[config.mk]
export PLATFORM = asap7
export DESIGN_NAME = instr_sequencer
export DESIGN_NICKNAME = d
export VERILOG_FILES = /design/src/rtl/cpu_pkg.sv /design/src/rtl/alu.sv /design/src/rtl/instr_sequencer.sv
export SDC_FILE = /design/constraint.sdc
export NUM_CORES = 1
export LEC_CHECK = 0
export ABC_AREA = 1
export BUFFER_PORTS_ARGS = -buffer_cell BUFx2_ASAP7_75t_R
export CORE_UTILIZATION = 45
export CORNER = BC
export DETAILED_ROUTE_END_ITERATION = 10
export GPL_TIMING_DRIVEN = 1
export PLACE_DENSITY = 0.68
export SETUP_SLACK_MARGIN = 15.0
export SYNTH_ARGS = -nofsm -noshare
export SYNTH_HDL_FRONTEND = slang
export SYNTH_SLANG_ARGS = --single-unit
[constraint.sdc]
# times in ps, capacitances in fF
create_clock -name clk -period 280 [get_ports clk]
set_input_delay 42 -clock clk [delete_from_list [all_inputs] [get_ports clk]]
set_output_delay 42 -clock clk [all_outputs]
set_load 0.5 [all_outputs]
[src/rtl/cpu_pkg.sv]
// Shared constants for the instruction sequencer: data/address widths, opcode
// values and the FSM state encoding.
package cpu_pkg;

  localparam int CPU_DATA_W = 16;
  localparam int CPU_ADDR_W = 4;

  localparam logic [3:0] OP_NOP = 4'd0;
  localparam logic [3:0] OP_ADD = 4'd1;
  localparam logic [3:0] OP_SUB = 4'd2;
  localparam logic [3:0] OP_AND = 4'd3;
  localparam logic [3:0] OP_OR  = 4'd4;
  localparam logic [3:0] OP_XOR = 4'd5;
  localparam logic [3:0] OP_SHL = 4'd6;
  localparam logic [3:0] OP_SHR = 4'd7;
  localparam logic [3:0] OP_LDI = 4'd8;
  localparam logic [3:0] OP_MOV = 4'd9;

  typedef enum logic [1:0] {
    ST_IDLE      = 2'd0,
    ST_DECODE    = 2'd1,
    ST_EXECUTE   = 2'd2,
    ST_WRITEBACK = 2'd3
  } state_t;

  // Opcodes above MOV are undefined.
  function automatic logic op_is_illegal(input logic [3:0] op);
    return op > OP_MOV;
  endfunction

endpackage

[src/rtl/alu.sv]
// Combinational ALU for the sequencer. carry is the ADD carry-out or the SUB
// borrow (a < b); it is zero for every other opcode.
module alu
  import cpu_pkg::*;
(
  input  logic [3:0]            op,
  input  logic [CPU_DATA_W-1:0] a,
  input  logic [CPU_DATA_W-1:0] b,
  input  logic [7:0]            imm8,
  output logic [CPU_DATA_W-1:0] result,
  output logic                  carry
);

  logic [CPU_DATA_W:0] sum_ext;
  logic [CPU_DATA_W:0] diff_ext;

  // One extra bit on each side captures the carry-out and the borrow.
  assign sum_ext  = {1'b0, a} + {1'b0, b};
  assign diff_ext = {1'b0, a} - {1'b0, b};

  always_comb begin
    result = '0;
    carry  = 1'b0;
    case (op)
      OP_ADD: begin
        result = sum_ext[CPU_DATA_W-1:0];
        carry  = sum_ext[CPU_DATA_W];
      end
      OP_SUB: begin
        result = diff_ext[CPU_DATA_W-1:0];
        carry  = diff_ext[CPU_DATA_W];
      end
      OP_AND:  result = a & b;
      OP_OR:   result = a | b;
      OP_XOR:  result = a ^ b;
      OP_SHL:  result = a << b[3:0];
      OP_SHR:  result = a >> b[3:0];
      OP_LDI:  result = {8'h00, imm8};
      OP_MOV:  result = a;
      default: result = '0;
    endcase
  end

endmodule

[src/rtl/instr_sequencer.sv]
// Four-state instruction sequencer: accepts one instruction in IDLE, reads the
// register file, computes through the ALU and writes back the result.
module instr_sequencer
  import cpu_pkg::*;
#(
  parameter int DATA_W = CPU_DATA_W,
  parameter int ADDR_W = CPU_ADDR_W
) (
  input  logic              clk,
  input  logic              rst,
  input  logic              instr_valid,
  input  logic [DATA_W-1:0] instr,
  output logic              instr_ready,
  output logic [ADDR_W-1:0] rf_read_addr_1,
  output logic [ADDR_W-1:0] rf_read_addr_2,
  input  logic [DATA_W-1:0] rf_read_data_1,
  input  logic [DATA_W-1:0] rf_read_data_2,
  output logic              rf_we,
  output logic [ADDR_W-1:0] rf_write_addr,
  output logic [DATA_W-1:0] rf_write_data,
  output logic              busy,
  output logic              done,
  output logic              illegal,
  output logic              flag_z,
  output logic              flag_c,
  output logic [1:0]        dbg_state
);

  // Handshake: an instruction transfers on a rising edge where instr_valid and
  // instr_ready are both high; the source holds instr stable until then.

  state_t            state_q, state_d;
  logic [DATA_W-1:0] instr_q, instr_d;
  logic [DATA_W-1:0] result_q, result_d;
  logic              flag_z_q, flag_z_d;
  logic              flag_c_q, flag_c_d;

  logic              we_c, done_c, illegal_c;
  logic [3:0]        opcode;
  logic [DATA_W-1:0] alu_result;
  logic              alu_carry;

  assign opcode = instr_q[15:12];

  alu u_alu (
    .op     (opcode),
    .a      (rf_read_data_1),
    .b      (rf_read_data_2),
    .imm8   (instr_q[7:0]),
    .result (alu_result),
    .carry  (alu_carry)
  );

  always_comb begin
    state_d   = state_q;
    instr_d   = instr_q;
    result_d  = result_q;
    flag_z_d  = flag_z_q;
    flag_c_d  = flag_c_q;
    we_c      = 1'b0;
    done_c    = 1'b0;
    illegal_c = 1'b0;
    case (state_q)
      ST_IDLE: begin
        if (instr_valid) begin
          instr_d = instr;
          state_d = ST_DECODE;
        end
      end
      ST_DECODE: begin
        if (opcode == OP_NOP) begin
          done_c  = 1'b1;
          state_d = ST_IDLE;
        end else if (op_is_illegal(opcode)) begin
          illegal_c = 1'b1;
          state_d   = ST_IDLE;
        end else begin
          state_d = ST_EXECUTE;
        end
      end
      ST_EXECUTE: begin
        // Operands are sampled here, so rd may alias rs1/rs2 safely.
        result_d = alu_result;
        flag_z_d = (alu_result == '0);
        flag_c_d = alu_carry;
        state_d  = ST_WRITEBACK;
      end
      ST_WRITEBACK: begin
        we_c    = 1'b1;
        done_c  = 1'b1;
        state_d = ST_IDLE;
      end
      default: state_d = ST_IDLE;
    endcase
  end

  always_ff @(posedge clk) begin
    if (rst) begin
      state_q  <= ST_IDLE;
      instr_q  <= '0;
      result_q <= '0;
      flag_z_q <= 1'b0;
      flag_c_q <= 1'b0;
    end else begin
      state_q  <= state_d;
      instr_q  <= instr_d;
      result_q <= result_d;
      flag_z_q <= flag_z_d;
      flag_c_q <= flag_c_d;
    end
  end

  // Pulses are masked by rst so a reset during WRITEBACK drops the write.
  assign rf_we          = we_c & ~rst;
  assign done           = done_c & ~rst;
  assign illegal        = illegal_c & ~rst;
  assign instr_ready    = (state_q == ST_IDLE);
  assign busy           = (state_q != ST_IDLE);
  assign rf_read_addr_1 = instr_q[7:4];
  assign rf_read_addr_2 = instr_q[3:0];
  assign rf_write_addr  = instr_q[11:8];
  assign rf_write_data  = result_q;
  assign flag_z         = flag_z_q;
  assign flag_c         = flag_c_q;
  assign dbg_state      = state_q;

endmodule

==> impl_metrics.tcl, run 1 <==
set metrics [dict create \
    worstSetupPathType "register to register" \
    drc 0 \
    core_area_um2 217 \
    grt_most_used_layer "M2" \
    max-vdd-ir-drop_v 0.00439 \
    r2r_start "instr_q[15]" \
    antenna_left 0 \
    power_w 0.00105 \
    dpl.hpwl_um 2220 \
    fin_area_um2 116 \
    rows 54 \
    clkPwrFrac_pct 12.9 \
    cp-end-kind "register" \
    power.density_nw_per_um2 9050 \
    num_antenna_cells 0 \
    cts_buffers 5 \
    gr-total-overflow 0 \
    ys_warn_count 1 \
    grt_pass1_wl_um 3880 \
    power_frac_seq_pct 22.0 \
    initial_core_util_pct 46.3 \
    io_buffer_count 87 \
    fp.dieArea_um2 286 \
    path_max_fanout 5 \
    grtUsagem2_pct 26.8 \
    viasPerCell 6.98 \
    grt_pass1_vias 7563 \
    grt_use_m3_pct 20.9 \
    final_hold_viol_count 0 \
    layout-drive-gt1-share_pct 34.3 \
    leakagePower_nw 79.9 \
    avgRoutedWirePerCell_um 2.13 \
    finalCritPeriodShare_pct 93.4 \
    die_h_um 16.9 \
    cts_root_buffer "BUFx4" \
    syn_to_final_growth_pct 16.1 \
    synth_fp_nets 1040 \
    tightest_slew_ps 131 \
    cts_tree "built" \
    wl_um 2620 \
    critPathLaunch "instr_q[15]" \
    holdBufCountCts 0 \
    dr.pass1.iters 4 \
    p_sw_share_pct 45.1 \
    run_status "finished clean" \
    syn_area_per_cell_um2 0.101 \
    cts_max_path_buffers 2 \
    async_flop_share_pct 0 \
    gp_congestion 0.648 \
    final_common_cell "NAND2x1" \
    synth_top_area_share_pct 16.1 \
    die_w_um 16.9 \
    synth.largest_area_cell "NAND2x1" \
    grt_setup_unrepaired "yes" \
    synth_ff_type "DFFHQNx1" \
    clkTransAtPathRegs_ps 17 \
    yosys-top-cells-area "NAND2x1 16%, OAI21x1 11%, AOI21x1 11%, NOR2x1 11%, DFFHQNx1 10%" \
    htreeDepth 2 \
    max_cap_viol_count 0 \
    maxSlewViolCount 0 \
    worst_setup_path_start_kind "register" \
    final.setup.tns_ps 0 \
    clock_sinks 36 \
    clk_latency_ps 43 \
    num_vias 8619 \
    ys_ff_latch 36 \
    power_frac_comb_pct 65.1 \
    ys_seq_area_share_pct 10.5 \
    layout_common_cells "176 x NAND2x1, 120 x INVx1, 116 x NOR2x1, 93 x OAI21x1" \
    relSlewSlack_pct 59.2 \
    finClkSkew_ps 3.40 \
    place_area_um2 112 \
    synthCells 988 \
    min_period_ps 262 \
    p_switching_w 0.000476 \
    synth_area_um2 100 \
    p_int_w 0.000578 \
    grtUsagem4_pct 2.30 \
    setup_violations 0 \
    fmax_mhz 3820 \
    arrival_ps 302 \
    groute.usage.overall_pct 10.8 \
    nets 1178 \
    io_pins 88 \
    synth.distinct_cells 36 \
    hp-start "rst" \
    grt_max_degree 33 \
    min_path_type "primary input to register" \
    worstPathRequired_ps 320 \
    drt_iter0_drc 172 \
]
-- layout make-up --
cell class	count	area, µm²
flip-flops and latches	36	10.5
clock buffers	7	0.816
fillers	1225	100
well taps	108	3.15
multi-input cells	755	79.3
repair buffers	193	16.4
inverters	135	6.23
-- cells in the mapped netlist (all sizes together), types with 2 or more instances --
master / n
AND2: 37
AND3: 20
AO21: 43
AOI21: 92
AOI211: 2
AOI22: 11
AOI221: 2
BUF: 62
DFFHQN: 36
INV: 135
NAND2: 189
NAND3: 13
NOR2: 126
NOR3: 7
OA21: 50
OA211: 17
OAI21: 93
OAI22: 5
OR2: 12
XNOR2: 11
XOR2: 18
-- metal layers --
layer	vias up	wire (µm)
M1	3445	-
M2	4556	954
M3	551	1250
M4	67	342
M5	0	73
M6	0	0
M7	-	0
-- registers in the layout (all words and copies together), names as in the netlist --
register       flops
instr_q           16
flag_z             1
flag_c             1
dbg_state          2
rf_write_data     16
-- stage by stage --
step | setup WS, ps | std cells | hold slack (ps) | utilization, %
global route | 11.3 | 1234 | 16.4 | 53.7
finish | 18.4 | 1234 | 17.2 | 53.7
global placement | -5.95 | 1196 | 43.0 | 51.6
CTS | 15.5 | 1207 | 16.0 | 52.2
floorplan | 17.6 | 988 | 40.7 | -
detailed placement | -7.61 | 1196 | 43.0 | 51.6
-- logic make-up (layout without fill, tap and decap cells) --
logic type,Yosys count,in the layout,synth area share [%]
AND/OR/NAND/NOR,406,406,37.4
flip-flops,36,36,10.5
adder cells (fa/ha/maj),1,1,0.204
AO/OA/AOI/OAI,319,319,36.0
buffers and inverters,197,335,11.3
XOR/XNOR,29,29,4.65
-- critical path, stage by stage, from the launching register on --
cell,delay [ps]
DFFHQNx2,55
INVx3,17
NAND2x2,12
BUFx3,15
INVx1,7
NAND2x1,14
OA21x2,22
NAND2x1,10
NOR2x1,11
NAND3x1,13
AOI21x1,10
NAND2x1,15
NOR2x1,11
NAND2x1,10
NOR2x1,14
NAND3x1,12
AOI21x1,9
-- path summary, 6_finish.rpt --
path                                to  depth (start not counted)  slack (ps)
worst min-delay path            flag_z                          2          17
worst min register to register  flag_c                          1          43
worst max register to register  flag_z                         16          18
worst max-delay path            flag_z                         16          18
-- power by group through the flow --
stage	Sequential, W	Clock, W	Combinational, W
after CTS	0.000230	0.000137	0.000659
after global placement	0.000236	0	0.000650
after global routing	0.000232	0.000144	0.000712
after floorplan	0.000236	0	0.000523
after detailed placement	0.000236	0	0.000653
final	0.000232	0.000136	0.000686
-- repair_timing --
action,in CTS,in global routing
setup buffers,4,26
endpoints found under the setup margin,1,1
gates resized for setup,2,21
gates cloned,0,1
pin swaps,2,16
No activity file was read; power rests on OpenSTA's default activity.
==> run 2: changes to the inputs <==
Settings changed: CORE_MARGIN set to 2.
==> run 2 against run 1 <==
Count of clock-buffer cells in the layout did not move. Sequential power barely moved. Clock skew fell by 0.66 ps. Worst hold slack improved by 0.071 ps. Largest cell class unchanged. Largest power group unchanged.
==> impl_metrics.tcl, run 2 (synthesized netlist as in run 1, its figures left out) <==
set metrics [dict create \
    max_cap_viol_count 0 \
    grt_max_degree 33 \
    gp_congestion 0.610 \
    antenna_left 0 \
    fin_area_um2 114 \
    grt_setup_unrepaired "no" \
    fillers 1257 \
    tightest_slew_ps 132 \
    final_common_cell "NAND2x1" \
    num_antenna_cells 0 \
    worst_setup_path_start_kind "register" \
    clk_latency_ps 43 \
    finalCritPeriodShare_pct 92.7 \
    pre_cts_slack_ps -7.93 \
    place_area_um2 112 \
    drc 0 \
    io_buffer_count 87 \
    relSlewSlack_pct 58.7 \
    initial_core_util_pct 46.3 \
    viasPerCell 6.98 \
    maxSlewViolCount 0 \
    layout-drive-gt1-share_pct 31.8 \
    gr-total-overflow 0 \
    fin_util_pct 52.5 \
    clock_sinks 36 \
    final_hold_viol_count 0 \
    holdWs_ps 17.3 \
    die_h_um 18.9 \
    fp.dieArea_um2 358 \
    cp-end-kind "register" \
    run_status "finished clean" \
    wl_um 2640 \
    dr.pass1.iters 4 \
    cts_max_path_buffers 2 \
    regToRegSetupSlack_ps 20 \
    leakagePower_nw 76.8 \
    power.density_nw_per_um2 9000 \
    worst_slack_ps 20.5 \
    path_max_fanout 5 \
    worstPathRequired_ps 312 \
    drt_iter0_drc 193 \
    num_vias 8450 \
    io_pins 88 \
    htreeDepth 2 \
    max-vdd-ir-drop_v 0.00398 \
    grt_pass1_wl_um 4020 \
    dpl.hpwl_um 2280 \
    min_path_type "primary input to register" \
    grt_pass1_vias 7587 \
    cts_tree "built" \
    power_w 0.00102 \
    cts_root_buffer "BUFx4" \
    layout_common_cells "181 x NAND2x1, 121 x INVx1, 121 x NOR2x1, 93 x OAI21x1, 92 x AOI21x1" \
    die_w_um 18.9 \
    core_area_um2 217 \
    finClkSkew_ps 2.74 \
    cts_buffers 5 \
    arrival_ps 292 \
    fmax_mhz 3850 \
    worstSetupPathType "register to register" \
    syn_to_final_growth_pct 13.4 \
    nets 1155 \
    rows 54 \
    min_period_ps 260 \
    setup_violations 0 \
    clkTransAtPathRegs_ps 17 \
    groute.usage.overall_pct 8.66 \
    avgRoutedWirePerCell_um 2.18 \
]
run 2: routing by layer:
metal | routed length (µm) | vias to the layer above | global-route usage (%)
M1 | - | 3399 | -
M2 | 1000 | 4477 | 21.1
M3 | 1220 | 511 | 16.6
M4 | 324 | 63 | 2.11
M5 | 91 | 0 | 2.11
M6 | 0 | 0 | 0
M7 | 0 | - | 0
run 2: layout make-up:
type	instances	area [µm²]	share of cell area (%)
Sequential cell	36	10.5	9.26
Inverter	135	6.17	5.43
Multi-Input combinational cell	756	78.8	69.3
Timing Repair Buffer	169	14.3	12.6
Tap cell	108	3.15	2.77
Clock buffer	7	0.744	0.654
run 2: per-stage QoR:
step                      setup TNS, ps  cells
after global placement            -7.26   1194
final                                 0   1211
after global routing                  0   1211
after CTS                             0   1201
after detailed placement          -7.93   1194
after floorplan                       0    988
run 2: report_power, final:
part	switching (W)	total [W]	internal [W]	leakage, nW
Sequential	0.00000928	0.000230	0.000221	5.93
Combinational	0.000394	0.000667	0.000273	70.3
Clock	0.0000666	0.000127	0.0000600	0.554
run 2: worst max-delay path: stages, from the launching register on:
cell and delay [ps]:
DFFHQNx2 53, NAND2x1 34, NOR2x2 26, NAND2x1 13, OA21x2 17, NAND2x1 8, NOR2x1 10, NAND3x1 10
AOI21x1 12, NAND2x1 13, NOR2x1 11, NAND2x1 8, NOR2x1 11, NAND3x1 9, AOI21x1 10
run 2: what timing repair did:
action / 4_1_cts / 5_1_grt
gates cloned: 0 / 1
hold buffers: 0 / 0
pin swaps: 0 / 4
setup endpoints to repair: 1 / 1
hold endpoints to repair: 0 / 0
setup buffers: 0 / 9
resized for setup: 1 / 7
run 2: path summary, 6_finish.rpt:
| check | start | end | cells after the start |
|---|---|---|---|
| setup reg to reg | instr_q[13] | flag_z | 14 |
| hold / removal | rst | flag_z | 2 |
| hold reg to reg | flag_c | flag_c | 1 |
| setup / recovery | instr_q[13] | flag_z | 14 |
